### config.mk
export PLATFORM = ihp-sg13g2
export DESIGN_NAME = user_gpio_wb_ctrl
export DESIGN_NICKNAME = d
export VERILOG_FILES = /design/src/rtl/user_gpio_pkg.sv /design/src/rtl/gpio_edge_sync.sv /design/src/rtl/user_gpio_wb_ctrl.sv
export SDC_FILE = /design/constraint.sdc
export NUM_CORES = 1
export LEC_CHECK = 0
export BUFFER_PORTS_ARGS = -buffer_cell sg13g2_buf_2
export CORE_MARGIN = 20
export CORE_UTILIZATION = 40
export DETAILED_ROUTE_END_ITERATION = 8
export PLACE_DENSITY = 0.72
export SLEW_MARGIN = 20
export SYNTH_ARGS = -nofsm -noshare
export SYNTH_HDL_FRONTEND = slang
export SYNTH_SLANG_ARGS = --single-unit
### constraint.sdc
create_clock -name wb_clk_i -period 2.63 [get_ports wb_clk_i]
set_clock_uncertainty 0.05 [all_clocks]
set_input_delay 0.263 -clock wb_clk_i [delete_from_list [all_inputs] [get_ports wb_clk_i]]
set_output_delay 0.263 -clock wb_clk_i [all_outputs]
set_load 0.05 [all_outputs]
### src/rtl/user_gpio_pkg.sv
// Shared definitions for the user GPIO Wishbone controller: register map,
// reset values and the byte-lane merge helper.
package user_gpio_pkg;

    localparam logic [7:0] REG_OUT  = 8'h00;
    localparam logic [7:0] REG_OEB  = 8'h04;
    localparam logic [7:0] REG_IN   = 8'h08;
    localparam logic [7:0] REG_EDGE = 8'h0C;
    localparam logic [7:0] REG_EN   = 8'h10;
    localparam logic [7:0] REG_STAT = 8'h14;
    localparam logic [7:0] REG_OVF  = 8'h18;

    localparam logic [31:0] RST_OUT  = 32'h0000_0000;
    localparam logic [31:0] RST_OEB  = 32'hFFFF_FFFF;
    localparam logic [31:0] RST_EDGE = 32'h0000_0000;
    localparam logic [31:0] RST_EN   = 32'h0000_0000;

    // Lane n of the result comes from new_v when sel[n] is set, else from old_v.
    function automatic logic [31:0] wb_bytemask(input logic [3:0]  sel,
                                                input logic [31:0] old_v,
                                                input logic [31:0] new_v);
        logic [31:0] res;
        res = old_v;
        for (int n = 0; n < 4; n++) begin
            if (sel[n]) res[n*8 +: 8] = new_v[n*8 +: 8];
        end
        return res;
    endfunction

endpackage

### src/rtl/gpio_edge_sync.sv
// Pad-input synchroniser with a trailing prev flop; reports the selected
// edge (rising or falling per pin) as a single-cycle pulse.
module gpio_edge_sync #(
    parameter int W   = 27,
    parameter int STG = 2
) (
    input  logic         i_clk,
    input  logic         i_rst,
    input  logic [W-1:0] i_pin,
    input  logic [W-1:0] i_edge_sel,
    output logic [W-1:0] o_sync,
    output logic [W-1:0] o_edge
);

    logic [W-1:0] r_sync [STG];
    logic [W-1:0] r_prev;
    logic [W-1:0] w_rise;
    logic [W-1:0] w_fall;

    always_ff @(posedge i_clk) begin
        if (i_rst) begin
            for (int k = 0; k < STG; k++) r_sync[k] <= '0;
            r_prev <= '0;
        end else begin
            r_sync[0] <= i_pin;
            for (int k = 1; k < STG; k++) r_sync[k] <= r_sync[k-1];
            r_prev <= r_sync[STG-1];
        end
    end

    // Detection looks only at sync/prev, so flipping the sense on a static pin is silent.
    assign w_rise = r_sync[STG-1] & ~r_prev;
    assign w_fall = ~r_sync[STG-1] & r_prev;
    assign o_sync = r_sync[STG-1];
    assign o_edge = (w_rise & ~i_edge_sel) | (w_fall & i_edge_sel);

endmodule

### src/rtl/user_gpio_wb_ctrl.sv
// Wishbone register slave for the user GPIOs: output/enable registers,
// synchronised input readback, sticky edge flags and interrupt reduction.
module user_gpio_wb_ctrl
    import user_gpio_pkg::*;
#(
    parameter logic [31:0] BASE_ADDR = 32'h3000_0000,
    parameter int          NGPIO     = 27,
    parameter int          SYNC_STG  = 2
) (
    input  logic             wb_clk_i,
    input  logic             wb_rst_i,
    input  logic             wbs_stb_i,
    input  logic             wbs_cyc_i,
    input  logic             wbs_we_i,
    input  logic [3:0]       wbs_sel_i,
    input  logic [31:0]      wbs_dat_i,
    input  logic [31:0]      wbs_adr_i,
    output logic             wbs_ack_o,
    output logic [31:0]      wbs_dat_o,
    input  logic [NGPIO-1:0] io_in,
    output logic [NGPIO-1:0] io_out,
    output logic [NGPIO-1:0] io_oeb,
    output logic [2:0]       user_irq
);

    logic [NGPIO-1:0] r_out, r_oeb, r_edge, r_en, r_stat, r_ovf;
    logic             r_ack;
    logic [31:0]      r_dat;
    logic [2:0]       r_irq;

    logic             w_hit, w_req, w_wr;
    logic [7:0]       w_off;
    logic [31:0]      w_rdata;
    logic [31:0]      w_se;
    logic [NGPIO-1:0] w_sync, w_edge, w_stat_clr, w_ovf_clr;

    function automatic logic [31:0] ext(input logic [NGPIO-1:0] v);
        logic [31:0] res;
        res = '0;
        res[NGPIO-1:0] = v;
        return res;
    endfunction

    gpio_edge_sync #(.W(NGPIO), .STG(SYNC_STG)) u_sync (
        .i_clk      (wb_clk_i),
        .i_rst      (wb_rst_i),
        .i_pin      (io_in),
        .i_edge_sel (r_edge),
        .o_sync     (w_sync),
        .o_edge     (w_edge)
    );

    // A request is never raised while ack is high, so a held strobe takes two cycles per access.
    assign w_hit = (wbs_adr_i[31:8] == BASE_ADDR[31:8]);
    assign w_req = wbs_cyc_i & wbs_stb_i & w_hit & ~r_ack;
    assign w_wr  = w_req & wbs_we_i;
    assign w_off = wbs_adr_i[7:0] & 8'hFC;

    assign w_stat_clr = (w_wr && w_off == REG_STAT) ?
                        NGPIO'(wb_bytemask(wbs_sel_i, 32'h0, wbs_dat_i)) : '0;
    assign w_ovf_clr  = (w_wr && w_off == REG_OVF) ?
                        NGPIO'(wb_bytemask(wbs_sel_i, 32'h0, wbs_dat_i)) : '0;
    assign w_se       = ext(r_stat & r_en);

    always_comb begin
        w_rdata = '0;
        case (w_off)
            REG_OUT:  w_rdata = ext(r_out);
            REG_OEB:  w_rdata = ext(r_oeb);
            REG_IN:   w_rdata = ext(w_sync);
            REG_EDGE: w_rdata = ext(r_edge);
            REG_EN:   w_rdata = ext(r_en);
            REG_STAT: w_rdata = ext(r_stat);
            REG_OVF:  w_rdata = ext(r_ovf);
            default:  w_rdata = '0;
        endcase
    end

    always_ff @(posedge wb_clk_i) begin
        if (wb_rst_i) begin
            r_out  <= NGPIO'(RST_OUT);
            r_oeb  <= NGPIO'(RST_OEB);
            r_edge <= NGPIO'(RST_EDGE);
            r_en   <= NGPIO'(RST_EN);
            r_stat <= '0;
            r_ovf  <= '0;
            r_ack  <= 1'b0;
            r_dat  <= '0;
            r_irq  <= '0;
        end else begin
            r_ack <= w_req;
            r_dat <= (w_req && !wbs_we_i) ? w_rdata : '0;
            if (w_wr) begin
                case (w_off)
                    REG_OUT:  r_out  <= NGPIO'(wb_bytemask(wbs_sel_i, ext(r_out), wbs_dat_i));
                    REG_OEB:  r_oeb  <= NGPIO'(wb_bytemask(wbs_sel_i, ext(r_oeb), wbs_dat_i));
                    REG_EDGE: r_edge <= NGPIO'(wb_bytemask(wbs_sel_i, ext(r_edge), wbs_dat_i));
                    REG_EN:   r_en   <= NGPIO'(wb_bytemask(wbs_sel_i, ext(r_en), wbs_dat_i));
                    default:  ;
                endcase
            end
            // New edges are OR-ed in after the clear, so a same-cycle set beats W1C.
            r_stat <= (r_stat & ~w_stat_clr) | w_edge;
            r_ovf  <= (r_ovf & ~w_ovf_clr) | (w_edge & r_stat);
            r_irq  <= {|r_ovf, |w_se[31:14], |w_se[13:0]};
        end
    end

    assign wbs_ack_o = r_ack;
    assign wbs_dat_o = r_dat;
    assign io_out    = r_out;
    assign io_oeb    = r_oeb;
    assign user_irq  = r_irq;

endmodule

Yosys cells after proc, flatten, opt, wreduce, memory -nomap -nowiden
Memories as Yosys holds them, arrays and structs flattened.
Cells that the tools add are included.
- flip-flop bits (word level): 225
- memory bits (writable): 54
- input bits: 100
- output and inout port bits: 90
- word-level logic and storage cells: 91
- memories: 1
- eq/ne operators: 7
- multiplexer cells: 12
- bitwise gates (word level): 24
- reductions and logical operators: 25
- memory list (name ; words ; bits a word ; rd ports ; clocked after memory_dff ; wr ports ; line ; source):
    u_sync.r_sync ; 2 ; 27 ; 2 ; 0 ; 2 ; gpio_edge_sync.sv:15 ; logic [W-1:0] r_sync [STG];
- operator list (kind ; number):
    $and A27 B27 Y27 ; 8
    $pmux W27 S7 ; 1
    $not A27 Y27 ; 5
    $mux W27 ; 4
    $or A27 B27 Y27 ; 3
    $reduce_and A3 Y1 ; 16
    $reduce_or A27 Y1 ; 1
    $eq A24 B22 Y1 const B ; 1
    $mux W8 ; 3
    $eq A6 B3 Y1 const B ; 3
    $reduce_or A14 Y1 ; 1
    $reduce_or A13 Y1 ; 1
    $eq A6 B2 Y1 const B ; 2
    $logic_not A8 Y1 ; 1
    $eq A6 B1 Y1 const B ; 1
    $and A1 B1 Y1 ; 4
    $logic_and A1 B1 Y1 ; 3
    $mux W1 ; 3
    $mux W3 ; 1
    $not A1 Y1 ; 2
    $or A1 B1 Y1 ; 2
    $reduce_or A2 Y1 ; 1
    $logic_not A1 Y1 ; 1

Logic depth before layout (Yosys ltp)
- word-level depth: 9
- mapped depth: 8

By module
From an unflattened synthesis, not the netlist that was laid out.
- cells, all modules: 1441
- area total of the unflattened synthesis: 24813.4 µm²
- modules (own cells, without submodules) (module ; instances ; cells an instance ; area an instance (µm²) ; sequential area each (µm²)):
    user_gpio_wb_ctrl ; 1 ; 1161 ; 18375.9 ; 9454.8
    gpio_edge_sync ; 1 ; 280 ; 6437.5 ; 3968.1

Worst setup path after synthesis
OpenSTA, ideal clock, no wires.
- kind: input to register
- from: input wbs_adr_i[4]
- to: register r_oeb[15], in the netlist io_oeb[15]
- library setup time: 0.122 ns
- data arrival time: 1.259 ns
- required time: 2.458 ns
- slack: 1.200 ns
- cell stages on the path: 6
- cell sequence: buf_4 -> nor4_2 -> nand3b_1 -> nor4_2 -> buf_4 -> mux2_1
- cells in the longest elaborated chain, start to end: 2
- ends and longest elaborated chain (what ; line ; source):
    start, declared ; user_gpio_wb_ctrl.sv:17 ; input logic [31:0] wbs_adr_i,
    $eq A6 B1 Y1 ; user_gpio_wb_ctrl.sv:94 ; case (w_off)
    $reduce_and A3 Y1 (no source line) ; -- ;
    end signal, assigned ; user_gpio_wb_ctrl.sv:82 ; r_oeb <= NGPIO'(RST_OEB);
    end signal, assigned ; user_gpio_wb_ctrl.sv:96 ; REG_OEB: r_oeb <= NGPIO'(wb_bytemask(wbs_sel_i, ext(r_oeb), wbs_dat_i));
    end, declared ; user_gpio_wb_ctrl.sv:26 ; logic [NGPIO-1:0] r_out, r_oeb, r_edge, r_en, r_stat, r_ovf;
No other way between the ends.
A chain may end at the register's enable or synchronous reset.

Final worst setup path
- from: register r_ack, in the netlist wbs_ack_o
- to: register r_out[9], in the netlist io_out[9]
- cells in the longest elaborated chain, start to end: 4
- ends and longest elaborated chain (what ; line ; source):
    start, declared ; user_gpio_wb_ctrl.sv:27 ; logic r_ack;
    start signal, assigned ; user_gpio_wb_ctrl.sv:91 ; r_ack <= w_req;
    $not A1 Y1 ; user_gpio_wb_ctrl.sv:55 ; assign w_req = wbs_cyc_i & wbs_stb_i & w_hit & ~r_ack;
    $and A1 B1 Y1 ; user_gpio_wb_ctrl.sv:55 ;
    $and A1 B1 Y1 ; user_gpio_wb_ctrl.sv:56 ; assign w_wr = w_req & wbs_we_i;
    $reduce_and A3 Y1 (no source line) ; -- ;
    end signal, assigned ; user_gpio_wb_ctrl.sv:81 ; r_out <= NGPIO'(RST_OUT);
    end signal, assigned ; user_gpio_wb_ctrl.sv:95 ; REG_OUT: r_out <= NGPIO'(wb_bytemask(wbs_sel_i, ext(r_out), wbs_dat_i));
    end, declared ; user_gpio_wb_ctrl.sv:26 ;
No other way between the ends.

==> impl_metrics.yaml <==
outcome:
  result_of_the_run: "finished, final reports clean"
min_path:
  hold_crit_depth: 2
  worstHoldEndpoint: "u_sync.r_sync[0][5]$_SDFF_PP0_"
  worstHoldPathType: "in2reg"
  hp-start: "io_in[5]"
sta:
  rsz_0062_raised_after_global_routing: "no"
  slew_violations: 0
  fin_tns_setup_ns: 0
  maxClockFrequency_mhz: 551
  tightestPinTransition_ns: 0.598
  report.final.hold_viol_count: 0
  finalCritPeriodShare: 0.690
  slew_headroom: 0.762
  final.min_clock_period_ns: 1.81
  setup_viol: 0
  drv_fanout: 0
cells_and_area:
  fill_count: 3562
  area_delta_synth_final_pct: 22.9
  drive_gt1_frac: 0.128
  utilization: 0.497
  top_library_cells_by_usage_in_the_layout_fill_and_taps_aside: "dfrbpq_1, tiehi, nor2b_1, buf_2, buf_1"
  antenna-diode-count: 0
  design.final.nets: 1999
synth:
  distinct_cell_type_count_after_synthesis: 30
  synth_sequential_area_ratio: 0.528
  netlist_area_um2: 25400
  post_synth.cell_area_avg_um2: 18.6
  postSynthCellCount: 1366
  yosysWarnings: 1
  ys_ff_latch: 274
floorplanning:
  rows: 66
  die-area_um2: 85400
  floorplan.die.width_um: 292
  core-area_um2: 62900
  top_level_ports: 190
  initial_utilization: 0.405
  floorplan.tapcells: 0
  die_h_um: 292
power:
  internal_power_w: 0.00834
  clock_power_share: 0.382
  cellLeakagePower_nw: 2140
  p_sw_w: 0.00156
  power.combinational.fraction: 0.042
  irDropWorstVdd_mv: 7.57
  switching_share: 0.158
  power_per_cell_area_nw_per_um2: 317
  power.sequential.fraction: 0.576
cts:
  cts_max_path_buffers: 3
  clk_root_buffer_cell: "buf_8"
  tritoncts.num_buffers: 44
  numClockSinks: 274
  cts_tree: "built"
  cts_repair_resize_count: 0
  clkSlewWorstSetupHoldPaths_ns: 0.02
  cts_max_level: 3
  cts.hold.buffers_added: 0
  insertion_delay_ns: 0.31
  cts_post_setup_buffers_inserted: 0
placed_design:
  numPortBuffers: 177
  detailed_place_hpwl_um: 46100
  gp_congestion: 0.531
routing:
  drc: 0
  detailedRoute.firstIterationViolations: 836
  postRouteWirelength_um: 58600
  vias: 11500
  ant_nets: 0
  drt_pass1_iterations: 5
  wl_per_cell_um: 30.8
  viasPerCell: 6.02
worst_setup_path:
  path_common_cell: "buf_1"
  crit_arrival_ns: 1.95
  path_delay_family: "buffers and inverters"
  cell_breakdown_of_the_critical_path: "nor2b_1 -> nand4_1 -> buf_1 -> buf_1 -> nor4_1 -> buf_1 -> mux2_1"
  worstSetupPathType: "reg2reg"
  critical-path-max-stage-delay_ns: 0.36
  critPathSlowestCell: "buf_1"
  cp-start-kind: "register"
  worst_setup_path_end_kind: "register"
  setup.reg_to_reg.worst_slack_ns: 0.82
  critical_path.reg2reg.endpoint: "io_out[9]$_SDFFE_PP0P_"
  worstReg2RegStart: "wbs_ack_o$_SDFF_PP0_"
  required_ns: 2.77
  worst-path-buf-inv: 3
  ff2ff_path_depth: 7
  critPathMaxFanout: 8
grt:
  grt.overflow.total: 0
  antenna_violations_before_repair: 0
  grt_max_degree: 9
  first_global_vias: 11500
  track_usage: 0.0890
  first_pass_grt_wire_length_um: 87500
flow_run:
  maxCapViolCount: 0
[worst register-to-register path, stage by stage, from the launching register on]
cell,delay (ns)
dfrbpq_1,0.17
nor2b_1,0.06
nand4_1,0.27
buf_1,0.21
buf_1,0.16
nor4_1,0.18
buf_1,0.36
mux2_1,0.24
[how the worst max path moves through the flow]
stage / depth (start not counted) / startpoint / slack [ns] / end
2_1_floorplan: 6 / wbs_adr_i[4] / 1.20 / io_oeb[15]$_SDFFE_PP1P_
3_5_place_dp: 7 / wbs_adr_i[4] / 0.53 / io_out[11]$_SDFFE_PP0P_
4_1_cts: 7 / wbs_ack_o$_SDFF_PP0_ / 0.77 / io_out[11]$_SDFFE_PP0P_
3_3_place_gp: 7 / wbs_adr_i[4] / 0.59 / io_out[12]$_SDFFE_PP0P_
5_1_grt: 7 / wbs_ack_o$_SDFF_PP0_ / 0.64 / io_out[10]$_SDFFE_PP0P_
6_report: 7 / wbs_ack_o$_SDFF_PP0_ / 0.82 / io_out[9]$_SDFFE_PP0P_
[sequential cells by signal, indices dropped and copies added (netlist names)]
register / count
io_oeb: 27
io_out: 27
r_edge: 27
r_en: 27
r_ovf: 27
r_stat: 27
u_sync.r_prev: 27
u_sync.r_sync: 54
user_irq: 3
wbs_ack_o: 1
wbs_dat_o: 27
[stage by stage]
step	hold WS [ns]	instances	instance area (um2)	total power (W)	worst slack (ns)
after floorplan	0.196	1643	27500	0.00600	1.20
after global placement	0.198	1853	29200	0.00614	0.590
after detailed placement	0.199	1853	29200	0.00615	0.534
after CTS	0.0204	1903	31300	0.00993	0.766
after global routing	0.00652	1903	31300	0.0101	0.638
final	0.0510	1903	31300	0.00991	0.816
[Yosys cell counts]
cell	n	area share
and2_1	5	0.0018
nand4_1	36	0.015
nand2b_1	1	0.00036
a22oi_1	70	0.030
or3_1	27	0.013
nand3b_1	8	0.0040
inv_1	64	0.014
or4_1	1	0.00057
buf_2	17	0.0061
nand2_1	30	0.0086
nand3_1	6	0.0021
and3_1	33	0.016
a21oi_1	27	0.0096
and4_1	32	0.018
buf_1	96	0.027
nor2b_1	258	0.092
buf_4	10	0.0057
nor4_1	49	0.021
nor3_1	7	0.0025
a221oi_1	46	0.026
tielo	1	0.00029
mux4_1	3	0.0045
tiehi	1	0.00029
nor2_1	15	0.0043
o21ai_1	32	0.011
dfrbpq_1	274	0.53
nor4_2	13	0.011
mux2_1	146	0.10
nor3_2	3	0.0019
or2_1	55	0.020
[cell type report]
cell class / count / area [um2] / share of cell area
tie: 279 / 2020 / 0.0647
clock buffer: 50 / 2070 / 0.0663
timing repair buffer: 333 / 2740 / 0.0876
inverter: 64 / 348 / 0.0111
multi-input combinational: 903 / 10700 / 0.341
sequential: 274 / 13400 / 0.429
[kinds of logic after synthesis]
logic type | after synthesis | share of synthesized area
buffers and inverters | 187 | 0.0528
flip-flops | 274 | 0.528
AO/OA/AOI/OAI | 175 | 0.0771
other | 2 | 0.000570
AND/OR/NAND/NOR | 579 | 0.233
multiplexers | 149 | 0.109
[layer usage]
| metal | global-route usage | vias up | wire (um) | part of all wire |
|---|---|---|---|---|
| Metal3 | 0.145 | 412 | 26700 | 0.46 |
| Metal1 | - | 5865 | - | - |
| Metal2 | 0.218 | 5184 | 29300 | 0.50 |
| Metal4 | 0.000556 | 4 | 2530 | 0.043 |
| Metal5 | 0 | - | 24 | 0.00041 |
[power groups by stage]
stage | logic (W) | clock network (W) | registers, W
final | 0.000419 | 0.00378 | 0.00570
after CTS | 0.000409 | 0.00382 | 0.00570
after detailed placement | 0.000407 | 0 | 0.00575
after global placement | 0.000399 | 0 | 0.00574
after floorplan | 0.000264 | 0 | 0.00574
after global routing | 0.000462 | 0.00398 | 0.00571
No activity file was read; power rests on OpenSTA's default activity.
